File: src/rtl/risc_v_mike_uart_rx.sv
// UART receiver: 1 start, DATA_W data bits (LSB first), 1 even-parity bit, 1 stop.
// Deserialises the asynchronous rx pin into rx_data/rx_flag/parity_error for the
// UART register block. All state is on the rising edge of clk with synchronous reset.
module risc_v_mike_uart_rx #(
  parameter int DATA_W       = 8,
  parameter int CLKS_PER_BIT = 434
) (
  input  logic              clk,
  input  logic              rst,
  input  logic              rx,
  input  logic              rx_flag_clr,
  output logic [DATA_W-1:0] rx_data,
  output logic              rx_flag,
  output logic              parity_error,
  output logic              rx_busy
);

  localparam int CNT_W = (CLKS_PER_BIT > 1) ? $clog2(CLKS_PER_BIT) : 1;
  localparam int IDX_W = (DATA_W > 1) ? $clog2(DATA_W) : 1;
  localparam int H     = CLKS_PER_BIT / 2;

  localparam logic [CNT_W-1:0] CNT_HALF = CNT_W'(H - 1);
  localparam logic [CNT_W-1:0] CNT_LAST = CNT_W'(CLKS_PER_BIT - 1);
  localparam logic [IDX_W-1:0] IDX_LAST = IDX_W'(DATA_W - 1);

  typedef enum logic [2:0] {
    IDLE,
    START,
    DATA,
    PARITY,
    STOP,
    WAIT_IDLE
  } state_t;

  state_t            state;
  logic [CNT_W-1:0]  cnt;
  logic [IDX_W-1:0]  idx;
  logic [DATA_W-1:0] sh;
  logic              p_err;
  logic              rx_meta;
  logic              rx_s;

  // Two-flop synchroniser; both flops reset to the idle (high) line level.
  always_ff @(posedge clk) begin
    if (rst) begin
      rx_meta <= 1'b1;
      rx_s    <= 1'b1;
    end else begin
      rx_meta <= rx;
      rx_s    <= rx_meta;
    end
  end

  // Frame FSM with registered outputs; a valid stop's flag set overrides a same-edge clear.
  always_ff @(posedge clk) begin
    if (rst) begin
      state        <= IDLE;
      cnt          <= '0;
      idx          <= '0;
      sh           <= '0;
      p_err        <= 1'b0;
      rx_data      <= '0;
      rx_flag      <= 1'b0;
      parity_error <= 1'b0;
      rx_busy      <= 1'b0;
    end else begin
      if (rx_flag_clr) begin
        rx_flag <= 1'b0;
      end
      case (state)
        IDLE: begin
          if (!rx_s) begin
            state   <= START;
            cnt     <= '0;
            rx_busy <= 1'b1;
          end
        end
        START: begin
          if (cnt == CNT_HALF) begin
            cnt <= '0;
            if (!rx_s) begin
              state <= DATA;
              idx   <= '0;
            end else begin
              state   <= IDLE;
              rx_busy <= 1'b0;
            end
          end else begin
            cnt <= cnt + CNT_W'(1);
          end
        end
        DATA: begin
          if (cnt == CNT_LAST) begin
            cnt <= '0;
            sh  <= {rx_s, sh[DATA_W-1:1]};
            if (idx == IDX_LAST) begin
              state <= PARITY;
            end else begin
              idx <= idx + IDX_W'(1);
            end
          end else begin
            cnt <= cnt + CNT_W'(1);
          end
        end
        PARITY: begin
          if (cnt == CNT_LAST) begin
            cnt   <= '0;
            p_err <= rx_s ^ (^sh);
            state <= STOP;
          end else begin
            cnt <= cnt + CNT_W'(1);
          end
        end
        STOP: begin
          if (cnt == CNT_LAST) begin
            cnt <= '0;
            if (rx_s) begin
              rx_data      <= sh;
              parity_error <= p_err;
              rx_flag      <= 1'b1;
              state        <= IDLE;
              rx_busy      <= 1'b0;
            end else begin
              state <= WAIT_IDLE;
            end
          end else begin
            cnt <= cnt + CNT_W'(1);
          end
        end
        WAIT_IDLE: begin
          if (rx_s) begin
            state   <= IDLE;
            rx_busy <= 1'b0;
          end
        end
        default: begin
          state   <= IDLE;
          cnt     <= '0;
          rx_busy <= 1'b0;
        end
      endcase
    end
  end

endmodule

File: config.mk
export PLATFORM = asap7
export DESIGN_NAME = risc_v_mike_uart_rx
export DESIGN_NICKNAME = d
export VERILOG_FILES = /design/src/rtl/risc_v_mike_uart_rx.sv
export SDC_FILE = /design/constraint.sdc
export NUM_CORES = 1
export LEC_CHECK = 0
export CAP_MARGIN = 20
export CORE_MARGIN = 2.5
export CORE_UTILIZATION = 60
export CORNER = TC
export DETAILED_ROUTE_END_ITERATION = 8
export DONT_BUFFER_PORTS = 1
export GPL_TIMING_DRIVEN = 0
export PLACE_DENSITY = 0.77
export SLEW_MARGIN = 20
export SYNTH_ARGS = -nofsm -noshare
export SYNTH_HDL_FRONTEND = slang
export SYNTH_SLANG_ARGS = --single-unit
File: constraint.sdc
# times in ps, capacitances in fF
create_clock -name clk -period 450 [get_ports clk]
set_clock_uncertainty 5 [all_clocks]
set_input_delay 135 -clock clk [delete_from_list [all_inputs] [get_ports clk]]
set_output_delay 135 -clock clk [all_outputs]
set_load 0.5 [all_outputs]
==> flow_summary.toml, run 1 <==
[sta]
setup_viol = 0
setup_tns_ps = 0
post-route-period-util_pct = 63.86
worst_pin_slew_ps = 73.39
rsz0062_at_grt = "false"
setup_slack_ps = 162.6
maxSlewHeadroom_pct = 77.07
hold-worst-slack_ps = 37.11
period_needed_ps = 287.4
slew_viol_final = 0
finalHoldViolCount = 0
clock.fmax_mhz = 3480

[clock_tree]
clkTransAtPathRegs_ps = 35
cts_tree = "done"
cts_resized = 0
cts_buffer_depth = 2
postCtsSetupBuffers = 0
clkSinkCount = 37
cts_root_buf = "BUFx2"
clock_latency_ps = 55
cts_buffers = 5
htreeDepth = 2
holdBufCountCts = 0

[floorplanning]
pin_count = 15
die_area_sq_um = 143.7
row_count = 25
die_x_um = 11.99
coreArea_sq_um = 46.66
die_h_um = 11.99
initial_core_util_pct = 62.81

[drt]
routed_wl_um = 511
wl_m4_um = 49
dr.first_iter.drc_count = 107
wl_m3_um = 265
firstDrtPassIters = 4
drc = 0
viasPerCell = 6.869
avgRoutedWirePerCell_um = 1.762
ant_nets = 0
vias = 1992
wl_m2_um = 186

[logic_synthesis]
syn_nets = 236
synth_ff_type = "DFFHQNx1"
synth-seq-cells = 37
synthDistinctLibCells = 32
synth.avg_cell_area_sq_um = 0.1263
async_flop_share_pct = 0
synth_commonest_cells = "37 x DFFHQNx1, 31 x NAND2x1, 27 x INVx1"
ys_top_cells_by_area = "DFFHQNx1 37%, NAND2x1 9.3%, OA211x2 6.8%"
synth_cells = 232
synth_area_leader_cell = "DFFHQNx1"
post-synth-top-count-cell = "DFFHQNx1"
yosysTopAreaCellShare_pct = 36.82
yosysWarnings = 1
synth.cell_area_sq_um = 29.31
yosysSeqAreaShare_pct = 36.82

[global_route]
gr-total-overflow = 0
grt_max_degree = 13
grt_pass1_vias = 1784
grt_first_pass_wirelength_um = 828
grt_usage_pct = 4.257

[final_layout]
drive_above_1_share_pct = 30.00
nFillCells = 240
post-route-util_pct = 68.53
areaGrowthSynthToFinish_pct = 9.104
final_cell_area_sq_um = 31.97
finalNonFillerCells = 290
antenna_cells = 0
final_nets = 243

[power]
power_density_mw_per_mm2 = 8064
leakage_nw = 31.44
ir_drop_uv = 1960
p_total_mw = 0.2578

[job]
max_cap_viol_count = 0

[min_path]
hold_class = "flip-flop to flip-flop"

[critical_path]
required_ps = 488
r2r_slack_ps = 163
critPathArrivalTime_ps = 326
cp-start-kind = "flip-flop"
worstSetupPathType = "flip-flop to flip-flop"
critPathMaxFanout = 8
cp-end-kind = "flip-flop"

[place]
place_congestion = 0.5346
place_area_sq_um = 30.76
dp_hpwl_um = 395.5
io_buffers = 0
dp_slack_ps = 167.6
placed_cells = 282

[outcome]
status = "finished clean"
-- layout make-up --
class | count | area (sq um) | share of cell area (%)
inverter | 31 | 1.414 | 4.423
multi-input combinational | 151 | 15.72 | 49.16
clock buffer | 8 | 1.210 | 3.785
tap | 50 | 1.458 | 4.560
buffer | 13 | 1.385 | 4.332
sequential | 37 | 10.79 | 33.74
-- worst max-delay path: stages, from the launching register on --
cell	delay [ps]
DFFHQNx1	72
INVx1	22
AND5x1	45
AO21x1	26
OA21x2	25
BUFx6f	20
AND5x1	42
AO21x2	18
-- flip-flops by register name (all words and copies together), names as in the netlist --
| register | cells |
|---|---|
| rx_s | 1 |
| parity_error | 1 |
| rx_meta | 1 |
| rx_busy | 1 |
| state | 3 |
| cnt | 9 |
| p_err | 1 |
| rx_flag | 1 |
| sh | 8 |
| rx_data | 8 |
| idx | 3 |
-- logic make-up (layout without fill, tap and decap cells) --
group / after synthesis / after routing / share of synthesized area [%]
simple gates: 82 / 82 / 26.07
flops: 37 / 37 / 36.82
buf+inv: 44 / 52 / 9.552
compound gates: 58 / 58 / 21.39
xor+xnor: 11 / 11 / 6.169
-- final timing paths --
check / startpoint / to / depth (start not counted)
max: cnt[6] / state[0] / 7
min: rx_meta / rx_s / 1
max reg2reg: cnt[6] / state[0] / 7
min reg2reg: rx_meta / rx_s / 1
-- placed cells by master (no fill, tap or decap), types with 2 or more instances in the layout --
| cell type | count |
|---|---|
| AO21x1 | 14 |
| OR4x1 | 7 |
| OA21x2 | 7 |
| NAND2x1 | 31 |
| DFFHQNx1 | 37 |
| BUFx2 | 12 |
| INVx2 | 4 |
| AO32x1 | 3 |
| AND2x2 | 3 |
| AND4x1 | 3 |
| OAI21x1 | 5 |
| XNOR2x1 | 3 |
| INVx1 | 27 |
| BUFx10 | 2 |
| XNOR2x2 | 7 |
| AOI21x1 | 10 |
| OR2x2 | 4 |
| AND5x1 | 2 |
| AND3x1 | 8 |
| NOR2x1 | 6 |
| OR5x1 | 2 |
| BUFx6f | 6 |
| OA211x2 | 17 |
| OR3x1 | 10 |
-- power by group --
part           internal [mW]  switching (mW)  total [mW]
clock                 0.0518          0.0338      0.0856
combinational         0.0311          0.0355      0.0666
sequential             0.102         0.00343       0.106
-- metal layers --
metal  share of wire [%]  vias up  global-route usage, %
M3                    52      110                  8.878
M1                     -      796                      -
M7                     0        -                      0
M6                     0        0                      0
M2                    36     1072                  8.767
M5                   2.0        0                  1.048
M4                   9.6       14                  1.784
Note: power is estimated with default switching activity, not from simulation.
==> run 2: changes to the inputs <==
- ABC_AREA: unset -> 1
- clock period: 450 -> 300 ps (I/O delays scaled with it)
==> flow_summary.toml, run 2 <==
[global_route]
grt_first_pass_wirelength_um = 818
grt_usage_pct = 4.116
grt_pass1_vias = 1776
grt_max_degree = 13
gr-total-overflow = 0

[sta]
setup_viol = 0
post-route-period-util_pct = 95.24
slew_viol_final = 0
setup_tns_ps = 0
rsz0062_at_grt = "false"
period_needed_ps = 285.7
worst_pin_slew_ps = 67.44
maxSlewHeadroom_pct = 78.92
clock.fmax_mhz = 3500
finalHoldViolCount = 0

[floorplanning]
pin_count = 15
coreArea_sq_um = 50.80
die_h_um = 12.30
initial_core_util_pct = 63.00
die_area_sq_um = 151.4
die_x_um = 12.30
row_count = 26

[logic_synthesis]
synth.cell_area_sq_um = 32.00
synthDistinctLibCells = 30
yosysSeqAreaShare_pct = 33.71
synth_area_leader_cell = "DFFHQNx1"
synth_cells = 256
syn_nets = 260
synth.avg_cell_area_sq_um = 0.1250
ys_top_cells_by_area = "DFFHQNx1 34%, AOI21x1 8.4%, NOR2x1 7.1%"
async_flop_share_pct = 0
synth-seq-cells = 37
yosysWarnings = 1
post-synth-top-count-cell = "INVx1"
synth_commonest_cells = "45 x INVx1, 37 x DFFHQNx1, 26 x NOR2x1"
yosysTopAreaCellShare_pct = 33.71
synth_ff_type = "DFFHQNx1"

[final_layout]
mostFrequentLayoutCell = "INVx1"
antenna_cells = 0
drive_above_1_share_pct = 21.05
finalNonFillerCells = 318
post-route-util_pct = 68.94
reg_top3 = "cnt: 9 flops, rx_data: 8 flops, sh: 8 flops"
areaGrowthSynthToFinish_pct = 9.431
largest_reg_flops = 9
final_cell_area_sq_um = 35.02
final_cell_mix = "45 x INVx1, 36 x DFFHQNx1, 26 x NOR2x1"
regMostFlops = "cnt"
final_nets = 269

[clock_tree]
cts_buffers = 5
clkTransAtPathRegs_ps = 38
htreeDepth = 2
cts_root_buf = "BUFx2"
clock_latency_ps = 55
cts_tree = "done"
cts_buffer_depth = 2
clkSinkCount = 37
holdBufCountCts = 0

[place]
dp_hpwl_um = 370.5
io_buffers = 0
place_congestion = 0.5432
placed_cells = 308
place_area_sq_um = 33.52

[drt]
firstDrtPassIters = 2
dr.first_iter.drc_count = 29
routed_wl_um = 482
viasPerCell = 6.182
drc = 0
vias = 1966
avgRoutedWirePerCell_um = 1.516
ant_nets = 0

[critical_path]
worst-path-buf-inv = 2
crit_top_cell = "NAND2x1"
cpLargestDelayFamily = "simple AND/OR/NAND/NOR gates"
critPathMaxFanout = 6
required_ps = 334
critPathArrivalTime_ps = 320
path_cells = "INVx3, NOR2x1, NAND2x1, OAI21x1, INVx1, AND3x1, NAND2x1, AOI21x1"
worstSetupPathType = "flip-flop to flip-flop"
slowest_delay_ps = 84
cp-end-kind = "flip-flop"
crit_slowest_cell = "DFFHQNx2"
cp-start-kind = "flip-flop"

[power]
p_total_mw = 0.3595
power_density_mw_per_mm2 = 10270
ir_drop_uv = 2369
leakage_nw = 31.78

[min_path]
hold_class = "primary input to flip-flop"

[job]
max_cap_viol_count = 0

[outcome]
status = "finished clean"
run 2: final timing paths:
| check | endpoint | slack (ps) | start | cells after the start |
|---|---|---|---|---|
| setup / recovery | cnt[3] | 14 | state[1] | 8 |
| hold / removal | rx_meta | 31 | rx | 1 |
| setup reg to reg | cnt[3] | 14 | state[1] | 8 |
| hold reg to reg | rx_s | 40 | rx_meta | 1 |
run 2: logic make-up (layout without fill, tap and decap cells):
logic type	Yosys count	after routing	share of synthesized area, %
and+or+nand+nor	85	85	26.74
xor gates and xnor gates	11	11	5.558
DFF	37	37	33.71
buffers and inverters	56	66	9.567
AOI/OAI and AO/OA	67	67	24.42
run 2: timing repair:
| action | 4_1_cts | 5_1_grt |
|---|---|---|
| resized for setup | 0 | 1 |
| setup buffers | 0 | 2 |
| setup endpoints to repair | 0 | 4 |
run 2: per-layer routing:
layer / GRT usage [%] / up-vias / part of all wire (%) / wire length, um
M7: 0 / - / 0 / 0
M5: 0.9730 / 0 / 1.7 / 8
M4: 2.091 / 13 / 8.9 / 43
M2: 9.726 / 1053 / 44 / 214
M3: 7.269 / 70 / 45 / 216
M6: 0 / 0 / 0 / 0
M1: - / 830 / - / -
run 2: area by class of cell:
type | instances | area, sq um
multi-input combinational | 163 | 18.15
fill | 275 | 15.78
sequential | 37 | 10.80
inverter | 49 | 2.245
tap | 52 | 1.516
clock buffer | 8 | 1.312
buffer | 7 | 0.8165
timing repair buffer | 2 | 0.1750
run 2: report_power, final:
part | total (mW) | switching [mW] | internal [mW]
registers | 0.155 | 0.00446 | 0.151
clock network | 0.139 | 0.0528 | 0.0861
logic | 0.0653 | 0.0413 | 0.0240
run 2: through the flow:
stage / hold WS (ps) / worst slack, ps
floorplan: 40.68 / 31.13
global placement: 41.07 / 11.07
detailed placement: 42.39 / 11.34
CTS: 28.94 / 4.815
global route: 25.67 / 1.764
finish: 30.67 / 14.29
==> run 3: changes to the inputs <==
- PLACE_DENSITY: 0.77 -> unset
- PLACE_DENSITY_LB_ADDON: unset -> 0.1
==> flow_summary.toml, run 3 (same netlist as run 2, synthesis figures left out) <==
[final_layout]
antenna_cells = 0
multiInputGateArea_sq_um = 18.15
largest_reg_flops = 9
drive_above_1_share_pct = 21.05
final_cell_mix = "45 x INVx1, 36 x DFFHQNx1, 26 x NOR2x1"
final_cell_area_sq_um = 35.02
regMostFlops = "cnt"
seq_area_sq_um = 10.80
finalNonFillerCells = 318
nFillCells = 300
areaGrowthSynthToFinish_pct = 9.431
reg_top3 = "cnt: 9 flops, rx_data: 8 flops, sh: 8 flops"
final_nets = 269
mostFrequentLayoutCell = "INVx1"

[floorplanning]
row_count = 26
die_h_um = 12.30
initial_core_util_pct = 63.00
pin_count = 15
die_x_um = 12.30
die_area_sq_um = 151.4
coreArea_sq_um = 50.80

[place]
io_buffers = 0
placed_cells = 308
place_area_sq_um = 33.52
dp_hpwl_um = 374.9
place_congestion = 0.5442

[sta]
maxSlewHeadroom_pct = 79.15
post-route-period-util_pct = 95.52
slew_viol_final = 0
finalHoldViolCount = 0
setup_tns_ps = 0
hold-worst-slack_ps = 31.08
setup_viol = 0
rsz0062_at_grt = "false"
worst_pin_slew_ps = 66.71
period_needed_ps = 286.6
clock.fmax_mhz = 3490

[clock_tree]
cts_tree = "done"
holdBufCountCts = 0
clock_latency_ps = 54
cts_buffer_depth = 2
htreeDepth = 2
clkTransAtPathRegs_ps = 36
clkSinkCount = 37
cts_root_buf = "BUFx2"
cts_buffers = 5

[drt]
ant_nets = 0
avgRoutedWirePerCell_um = 1.509
vias = 1986
viasPerCell = 6.245
routed_wl_um = 480
firstDrtPassIters = 2
drc = 0
dr.first_iter.drc_count = 58

[power]
ir_drop_uv = 3204
leakage_nw = 31.78
pwr-share-seq_pct = 43.4
clkPwrFrac_pct = 38.4
power_density_mw_per_mm2 = 10230
netSwitchingPower_mw = 0.09729
p_int_mw = 0.2609
power.share.switching_pct = 27.16
p_comb_share_pct = 18.2
p_total_mw = 0.3582

[outcome]
status = "finished clean"

[min_path]
hp-start = "rx"
hold_class = "primary input to flip-flop"

[critical_path]
critPathMaxFanout = 10
slowest_delay_ps = 71
cp-start-kind = "flip-flop"
path_cells = "INVx1, NAND2x1, NOR3x1, NAND2x2, NOR2x2, BUFx4f, AOI21x1, OA21x2"
worstSetupPathType = "flip-flop to flip-flop"
startpoint = "cnt[0]"
cp-end-kind = "flip-flop"
crit_slowest_cell = "DFFHQNx1"
rr_startpoint = "cnt[0]"
cpLargestDelayFamily = "simple AND/OR/NAND/NOR gates"
critPathArrivalTime_ps = 324
required_ps = 338
worst-path-buf-inv = 2

[global_route]
grt_pass1_vias = 1794
grt_max_degree = 13
grt_usage_pct = 4.103
gr-total-overflow = 0
grt_first_pass_wirelength_um = 804

[job]
max_cap_viol_count = 0
## run 3: cell counts in the layout (fill, tap and decap cells not counted)
Identical to the previous run, type by type.
## run 3: worst register-to-register path, stage by stage, from the launching register on
cell and delay (ps):
DFFHQNx1 71, INVx1 21, NAND2x1 19, NOR3x1 30, NAND2x2 29, NOR2x2 28
BUFx4f 35, AOI21x1 15, OA21x2 24
## run 3: final timing paths
check | endpoint | slack (ps) | cells past startpoint
min | rx_meta | 31 | 1
max | sh[6] | 13 | 8
max reg2reg | sh[6] | 13 | 8
min reg2reg | rx_s | 39 | 1
## run 3: repair_timing
action / in CTS / in global routing
endpoints found under the hold margin: 0 / 0
gates resized for setup: 0 / 1
setup endpoints to repair: 0 / 4
setup buffers: 0 / 2
## run 3: metrics by stage
| stage | setup slack [ps] | utilization (%) |
|---|---|---|
| 2_1_floorplan | 31.13 | - |
| 6_report | 13.43 | 68.94 |
| 3_3_place_gp | 10.02 | 65.99 |
| 4_1_cts | 4.462 | 68.57 |
| 5_1_grt | 3.008 | 68.94 |
| 3_5_place_dp | 11.59 | 65.99 |
## run 3: power groups by stage
| stage | sequential (mW) | combinational [mW] | clock [mW] |
|---|---|---|---|
| finish | 0.155 | 0.0653 | 0.138 |
| CTS | 0.155 | 0.0626 | 0.139 |
| global route | 0.156 | 0.0690 | 0.144 |
| global placement | 0.162 | 0.0624 | 0 |
| detailed placement | 0.162 | 0.0624 | 0 |
| floorplan | 0.162 | 0.0570 | 0 |
## run 3: area by class of cell
type                       count  area share [%]
multi-input combinational    163           51.83
sequential                    37           30.85
inverter                      49           6.411
tap                           52           4.330
clock buffer                   8           3.747
buffer                         7           2.331
timing repair buffer           2          0.4996
## run 3: routing by layer
layer	wire length [um]	GRT usage, %	vias to the layer above
M1	-	-	830
M2	202	9.156	1076
M3	219	7.651	71
M4	50	2.170	9
M5	7	0.9730	0
M6	0	0	0
M7	0	0	-
